--- config.mk ---
export PLATFORM = asap7
export DESIGN_NAME = bias_accum_stage
export DESIGN_NICKNAME = d
export VERILOG_FILES = /design/src/rtl/bias_accum_stage_pkg.sv /design/src/rtl/bias_accum_stage_sat_relu_lane.sv /design/src/rtl/bias_accum_stage.sv
export SDC_FILE = /design/constraint.sdc
export NUM_CORES = 2
export LEC_CHECK = 0
export ABC_AREA = 1
export BUFFER_PORTS_ARGS = -buffer_cell BUFx3_ASAP7_75t_R
export CAP_MARGIN = 20
export CORE_MARGIN = 1
export CORE_UTILIZATION = 57
export CORNER = TC
export DETAILED_ROUTE_END_ITERATION = 8
export PLACE_DENSITY = 0.81
export SYNTH_ARGS = -nofsm -noshare
export SYNTH_HDL_FRONTEND = slang
export SYNTH_HIERARCHICAL = 1
export SYNTH_MINIMUM_KEEP_SIZE = 0
export SYNTH_SLANG_ARGS = --single-unit
--- constraint.sdc ---
# times in ps, capacitances in fF
create_clock -name clk -period 550 [get_ports clk]
set_input_delay 27.5 -clock clk [delete_from_list [all_inputs] [get_ports clk]]
set_output_delay 27.5 -clock clk [all_outputs]
set_load 0.5 [all_outputs]
--- src/rtl/bias_accum_stage_pkg.sv ---
// Shared definitions for the bias accumulate stage.
//   - default parameter values for the lane count and widths
//   - state_e : FSM state encoding (ACCUM -> BIAS -> OUT -> ACCUM)
//   - lane_lo : low bit index of a lane inside a packed lane bus
//   - sat_max / sat_min : saturation bounds of a signed w-bit lane
package bias_accum_stage_pkg;

  localparam int DEF_LANES  = 16;
  localparam int DEF_W      = 18;
  localparam int DEF_PASS_W = 8;
  localparam int DEF_ACC_W  = 26;

  typedef enum logic [1:0] {
    ST_ACCUM = 2'd0,
    ST_BIAS  = 2'd1,
    ST_OUT   = 2'd2
  } state_e;

  // Lane i of a packed bus occupies [lane_lo(i,w) +: w].
  function automatic int lane_lo(input int lane, input int w);
    return lane * w;
  endfunction

  // Largest value representable in a signed w-bit lane.
  function automatic int sat_max(input int w);
    return (1 << (w - 1)) - 1;
  endfunction

  // Smallest value representable in a signed w-bit lane.
  function automatic int sat_min(input int w);
    return -(1 << (w - 1));
  endfunction

endpackage

--- src/rtl/bias_accum_stage_sat_relu_lane.sv ---
// One lane of the bias / saturate / ReLU datapath. Purely combinational.
// Ports:
//   i_acc  [ACC_W-1:0] signed accumulated partial sum of the lane
//   i_bias [W-1:0]     signed bias constant of the lane
//   i_relu             1 = clamp negative results to zero
//   o_res  [W-1:0]     saturated, optionally rectified result
module bias_sat_relu_lane
  import bias_accum_stage_pkg::*;
#(
  parameter int W     = DEF_W,
  parameter int ACC_W = DEF_ACC_W
) (
  input  logic [ACC_W-1:0] i_acc,
  input  logic [W-1:0]     i_bias,
  input  logic             i_relu,
  output logic [W-1:0]     o_res
);

  // The sum is one bit wider than the accumulator so acc + bias can never wrap.
  localparam logic signed [ACC_W:0] L_MAX = (ACC_W + 1)'(sat_max(W));
  localparam logic signed [ACC_W:0] L_MIN = (ACC_W + 1)'(sat_min(W));

  logic signed [ACC_W:0] w_sum;
  logic        [W-1:0]   w_sat;

  assign w_sum = $signed({i_acc[ACC_W-1], i_acc})
               + $signed({{(ACC_W + 1 - W){i_bias[W-1]}}, i_bias});

  always_comb begin
    w_sat = w_sum[W-1:0];
    if (w_sum > L_MAX) begin
      w_sat = L_MAX[W-1:0];
    end else if (w_sum < L_MIN) begin
      w_sat = L_MIN[W-1:0];
    end
  end

  // Saturation never changes the sign, so the sign bit of w_sat decides ReLU.
  assign o_res = (i_relu && w_sat[W-1]) ? '0 : w_sat;

endmodule

--- src/rtl/bias_accum_stage.sv ---
// Bias accumulate stage: consumer end of the per-layer bias constant bus.
// Accumulates N_adder_tree lanes of adder-tree partial sums over a
// configurable number of passes, adds the per-lane bias, saturates to W bits
// and optionally rectifies.
// Ports:
//   clk, rst_n        clock, asynchronous active-low reset
//   cfg_passes        beats per group (0 treated as 1), latched on first beat
//   cfg_relu          1 = clamp negative results, latched on first beat
//   bias              per-lane bias, lane i at [W*i +: W]
//   in_valid/in_ready partial-sum beat handshake, in_data lane packed
//   out_valid/out_ready result handshake, out_data lane packed
//   busy              group partially accumulated or result pending
//   dbg_state         current FSM state
//
// Handshake rule for both ports: a transfer happens on a rising clock edge
// where valid and ready are both 1. A producer holds valid and data stable
// until that edge; ready may be low at any time and valid seen while ready
// is low is ignored (no transfer, no state change).
module bias_accum_stage
  import bias_accum_stage_pkg::*;
#(
  parameter int N_adder_tree = DEF_LANES,
  parameter int W            = DEF_W,
  parameter int PASS_W       = DEF_PASS_W,
  parameter int ACC_W        = DEF_ACC_W
) (
  input  logic                      clk,
  input  logic                      rst_n,
  input  logic [PASS_W-1:0]         cfg_passes,
  input  logic                      cfg_relu,
  input  logic [N_adder_tree*W-1:0] bias,
  input  logic                      in_valid,
  output logic                      in_ready,
  input  logic [N_adder_tree*W-1:0] in_data,
  output logic                      out_valid,
  input  logic                      out_ready,
  output logic [N_adder_tree*W-1:0] out_data,
  output logic                      busy,
  output state_e                    dbg_state
);

  state_e                              r_state;
  state_e                              w_next_state;
  logic [PASS_W-1:0]                   r_count;
  logic [PASS_W-1:0]                   r_passes;
  logic                                r_relu;
  logic [N_adder_tree-1:0][ACC_W-1:0]  r_acc;
  logic [N_adder_tree*W-1:0]           r_out_data;

  logic [N_adder_tree-1:0][ACC_W-1:0]  w_in_ext;
  logic [N_adder_tree-1:0][W-1:0]      w_lane_res;
  logic [PASS_W-1:0]                   w_cfg_passes_eff;
  logic [PASS_W-1:0]                   w_passes_cur;
  logic                                w_accept;
  logic                                w_last_beat;
  logic                                w_first_beat;
  logic                                w_out_done;

  // ---------------------------------------------------------------------
  // Beat bookkeeping
  // ---------------------------------------------------------------------
  assign w_cfg_passes_eff = (cfg_passes == '0) ? PASS_W'(1) : cfg_passes;
  assign w_first_beat     = (r_count == '0);
  // On the first beat the latched value is not written yet, so the live
  // configuration decides whether that beat already completes the group.
  assign w_passes_cur     = w_first_beat ? w_cfg_passes_eff : r_passes;
  assign w_accept         = in_valid && (r_state == ST_ACCUM);
  assign w_last_beat      = (({1'b0, r_count} + (PASS_W + 1)'(1)) == {1'b0, w_passes_cur});
  assign w_out_done       = (r_state == ST_OUT) && out_ready;

  // ---------------------------------------------------------------------
  // FSM
  // ---------------------------------------------------------------------
  always_ff @(posedge clk or negedge rst_n) begin
    if (!rst_n) begin
      r_state <= ST_ACCUM;
    end else begin
      r_state <= w_next_state;
    end
  end

  always_comb begin
    w_next_state = r_state;
    case (r_state)
      ST_ACCUM: if (w_accept && w_last_beat) w_next_state = ST_BIAS;
      ST_BIAS:  w_next_state = ST_OUT;
      ST_OUT:   if (out_ready) w_next_state = ST_ACCUM;
      default:  w_next_state = ST_ACCUM;
    endcase
  end

  // ---------------------------------------------------------------------
  // Counter and group configuration
  // ---------------------------------------------------------------------
  always_ff @(posedge clk or negedge rst_n) begin
    if (!rst_n) begin
      r_count  <= '0;
      r_passes <= PASS_W'(1);
      r_relu   <= 1'b0;
    end else begin
      if (w_out_done) begin
        r_count <= '0;
      end else if (w_accept) begin
        r_count <= r_count + PASS_W'(1);
      end
      if (w_accept && w_first_beat) begin
        r_passes <= w_cfg_passes_eff;
        r_relu   <= cfg_relu;
      end
    end
  end

  // ---------------------------------------------------------------------
  // Lanes: sign extension, accumulators and bias/saturate/ReLU
  // ---------------------------------------------------------------------
  for (genvar g = 0; g < N_adder_tree; g++) begin : g_lane
    assign w_in_ext[g] = {{(ACC_W - W){in_data[lane_lo(g, W) + W - 1]}},
                          in_data[lane_lo(g, W) +: W]};

    always_ff @(posedge clk or negedge rst_n) begin
      if (!rst_n) begin
        r_acc[g] <= '0;
      end else if (w_out_done) begin
        r_acc[g] <= '0;
      end else if (w_accept) begin
        // The first beat loads, so a stale accumulator can never leak in.
        r_acc[g] <= w_first_beat ? w_in_ext[g] : (r_acc[g] + w_in_ext[g]);
      end
    end

    bias_sat_relu_lane #(
      .W     (W),
      .ACC_W (ACC_W)
    ) u_lane (
      .i_acc  (r_acc[g]),
      .i_bias (bias[lane_lo(g, W) +: W]),
      .i_relu (r_relu),
      .o_res  (w_lane_res[g])
    );
  end

  // Result register: written only in BIAS, held through OUT and afterwards.
  always_ff @(posedge clk or negedge rst_n) begin
    if (!rst_n) begin
      r_out_data <= '0;
    end else if (r_state == ST_BIAS) begin
      r_out_data <= w_lane_res;
    end
  end

  // ---------------------------------------------------------------------
  // Outputs
  // ---------------------------------------------------------------------
  assign in_ready  = (r_state == ST_ACCUM);
  assign out_valid = (r_state == ST_OUT);
  assign out_data  = r_out_data;
  assign busy      = (r_count != '0) || (r_state != ST_ACCUM);
  assign dbg_state = r_state;

endmodule

==> results.py <==
metrics = {
    "worst_setup_path": {
        "max_stage_delay_ps": 60,
        "slowest_stage": "DFFASRHQNx1",
        "critPathLaunchType": "flop",
        "crit_arrival_ps": 621,
        "cp_num_buf_inv": 5,
        "critPathMaxFanout": 15,
        "crit_family": "compound AO/OA/AOI/OAI gates",
        "path_class": "flop to flop",
        "crit_required_ps": 632,
        "worst_setup_path_end_kind": "flop",
        "crit_chain": "INVx1 -> XOR2x2 -> NAND2x1 -> NOR2x1 -> AND2x2 -> OAI21x1 -> AOI21x1 -> INVx2 -> NAND2x1 -> AO21x1 -> FAx1 -> BUFx3 -> INVx1 -> NOR3x1 -> NAND3x1 -> OAI21x1 -> BUFx6f -> OAI21x1 -> AO21x1",
        "crit_top_cell": "OAI21x1",
    },
    "sta": {
        "setup_violations": 0,
        "finalHoldViolCount": 0,
        "tns_ps": 0,
        "fin_crit_ps": 539,
        "finClkSkew_ps": 14.6,
        "drv_slew": 0,
        "fin_crit_sh": 0.980,
        "maxSlewHeadroom": 0.183,
        "worst_pin_slew_ps": 261,
        "max_freq_mhz": 1850,
    },
    "routing": {
        "avgRoutedWirePerCell_um": 2.34,
        "m3_length_um": 19800,
        "vias": 126000,
        "top_layer": "M6",
        "wl_m4_um": 6210,
        "first_pass_iters": 7,
        "route.detailed.drc": 0,
        "wirelength_m2_um": 12800,
        "viasPerCell": 7.36,
        "routed_wirelength_um": 40200,
        "final_antenna_net_count": 0,
        "drt_iter0_drc": 2023,
    },
    "cts": {
        "cts.sinks": 723,
        "cts_tree": "built",
        "clk_latency_ps": 104,
        "htreeDepth": 2,
        "ctsLongestPathBuffers": 3,
        "cts_made_buffers": 50,
        "clkSlewWorstSetupHoldPaths_ps": 17,
        "cts-root-buf": "BUFx16f",
    },
    "floorplanning": {
        "rows": 191,
        "pin_count": 882,
        "die_w_um": 53.7,
        "die-area_um2": 2890,
        "core-area_um2": 2670,
        "die-height_um": 53.7,
        "start_util": 0.572,
    },
    "logic_synthesis": {
        "yosysSeqAreaShare": 0.180,
        "yosys.area.top_type": "DFFASRHQNx1",
        "synth-main-ff-cell": "DFFASRHQNx1",
        "synthCells": 13500,
        "ys_ff_latch": 723,
        "ys_warn_count": 48,
        "synth.top_cell.area_share": 0.180,
        "synth_area_leaders": "DFFASRHQNx1, OAI21x1, NOR2x1",
        "syn-cell-area_um2": 1530,
        "synth_most_common_cell": "INVx1",
        "async_reset_ff_frac": 1.00,
        "synth_area_per_cell_um2": 0.113,
        "netlist_top_cells_count": "INVx1, NOR2x1, OAI21x1",
        "ys_types": 48,
    },
    "placed_design": {
        "routabilityCongestion": 0.621,
        "dp_hpwl_um": 31200,
        "io_buffer_count": 881,
        "placed_area_um2": 1650,
        "numPlacedInstances": 15700,
    },
    "global_route": {
        "grt_usage": 0.162,
        "grt_pass1_vias": 114000,
        "grt_max_degree": 112,
        "grt_overflow": 0,
        "grt_first_pass_wirelength_um": 60800,
    },
    "power": {
        "ir_worst_vdd_mv": 5.77,
        "leakage_nw": 1330,
        "power.density_nw_per_um2": 13500,
        "total_power_mw": 24.0,
    },
    "cells_and_area": {
        "syn_to_final_growth_pct": 16.8,
        "final_cells": 17200,
        "drive_gt1_frac": 0.337,
        "antenna_cells": 0,
        "design_area_um2": 1780,
        "nNetsFinal": 17200,
    },
    "worst_hold_path": {
        "min_path_type": "input port to flop",
    },
    "run": {
        "cap_violations": 0,
    },
    "outcome": {
        "outcome": "completed",
    },
}
## metal layers
layer  up-vias  GRT usage
M7           -          0
M6           0          0
M5          12     0.0320
M4         998     0.0486
M3        9217      0.338
M2       67900      0.370
M1       48200          -
## repair_timing
| item | in CTS | in global routing |
|---|---|---|
| setup endpoints to repair | 35 | 269 |
| hold buffers | 1274 | 0 |
| setup buffers | 4 | 89 |
| pin swaps | 4 | 24 |
| cloned | 0 | 0 |
| hold endpoints to repair | 815 | 0 |
## stage by stage
| step | setup WS [ps] | utilization | hold WS (ps) |
|---|---|---|---|
| after floorplan | 11.1 | - | 0.832 |
| after global placement | 7.15 | 0.620 | 38.9 |
| after detailed placement | -4.59 | 0.620 | 39.1 |
| after CTS | 0.374 | 0.665 | 0.0299 |
| after global routing | -8.02 | 0.669 | 6.71 |
| final | 10.8 | 0.669 | 11.8 |
## placed cells by master (no fill, tap or decap), drive strengths merged, types with 723 or more instances in the layout
| master | Yosys | routed |
|---|---|---|
| AOI21 | 1064 | 1064 |
| DFFASRHQN | 723 | 723 |
| AO21 | 1032 | 1032 |
| TIEHI | 1 | 723 |
| BUF | 337 | 2638 |
| NOR2 | 1687 | 1687 |
| NAND2 | 1491 | 1491 |
| OAI21 | 1592 | 1592 |
| XOR2 | 755 | 755 |
| INV | 2357 | 2385 |
## power by group
part / switching [mW] / leakage (nW) / internal [mW] / total, mW
registers: 0.617 / 118 / 2.33 / 2.95
logic: 11.1 / 1170 / 8.28 / 19.4
clock network: 0.698 / 41.6 / 0.978 / 1.68
## kinds of logic after synthesis
kind of cell | share of synthesized area
AOI/OAI and AO/OA | 0.320
and+or+nand+nor | 0.264
buffers and inverters | 0.0899
xor gates and xnor gates | 0.140
DFF | 0.180
adders and majority gates | 0.00659
other | 0.0000287
## worst paths after layout
path | startpoint | end | slack [ps] | depth (start not counted)
max in group asynchronous | rst_n | r_acc[257]$_DFFE_PN0P_ | 387 | 6
max | r_acc[12]$_DFFE_PN0P_ | out_data[1]$_DFFE_PN0P_ | 11 | 19
min in group asynchronous | rst_n | r_acc[106]$_DFFE_PN0P_ | 16 | 5
min | cfg_passes[1] | r_passes[1]$_DFFE_PN0P_ | 12 | 5
max reg2reg | r_acc[12]$_DFFE_PN0P_ | out_data[1]$_DFFE_PN0P_ | 11 | 19
min reg2reg | r_acc[35]$_DFFE_PN0P_ | r_acc[35]$_DFFE_PN0P_ | 63 | 1
## state kept, by name, summed over array words and instances, names as in the netlist
register and count:
dbg_state 2, r_count 8, r_acc 416, r_relu 1, r_passes 8, out_data 288
## area by class of cell
| cell class | count | area, um2 |
|---|---|---|
| tap | 575 | 16.8 |
| inverter | 2357 | 106 |
| clock buffer | 60 | 23.0 |
| fill | 13400 | 883 |
| sequential | 723 | 274 |
| clock inverter | 33 | 4.46 |
| timing repair buffer | 2578 | 211 |
| multi-input combinational | 10100 | 1110 |
| tie | 723 | 31.6 |
## worst reg2reg max path: stages, from the launching register on
cell and delay (ps):
DFFASRHQNx1 60, INVx1 23, XOR2x2 46, NAND2x1 19
NOR2x1 22, AND2x2 26, OAI21x1 16, AOI21x1 29
INVx2 20, NAND2x1 14, AO21x1 26, FAx1 46
BUFx3 27, INVx1 12, NOR3x1 18, NAND3x1 19
OAI21x1 22, BUFx6f 36, OAI21x1 17, AO21x1 22
Note: power is estimated with default switching activity, not from simulation.
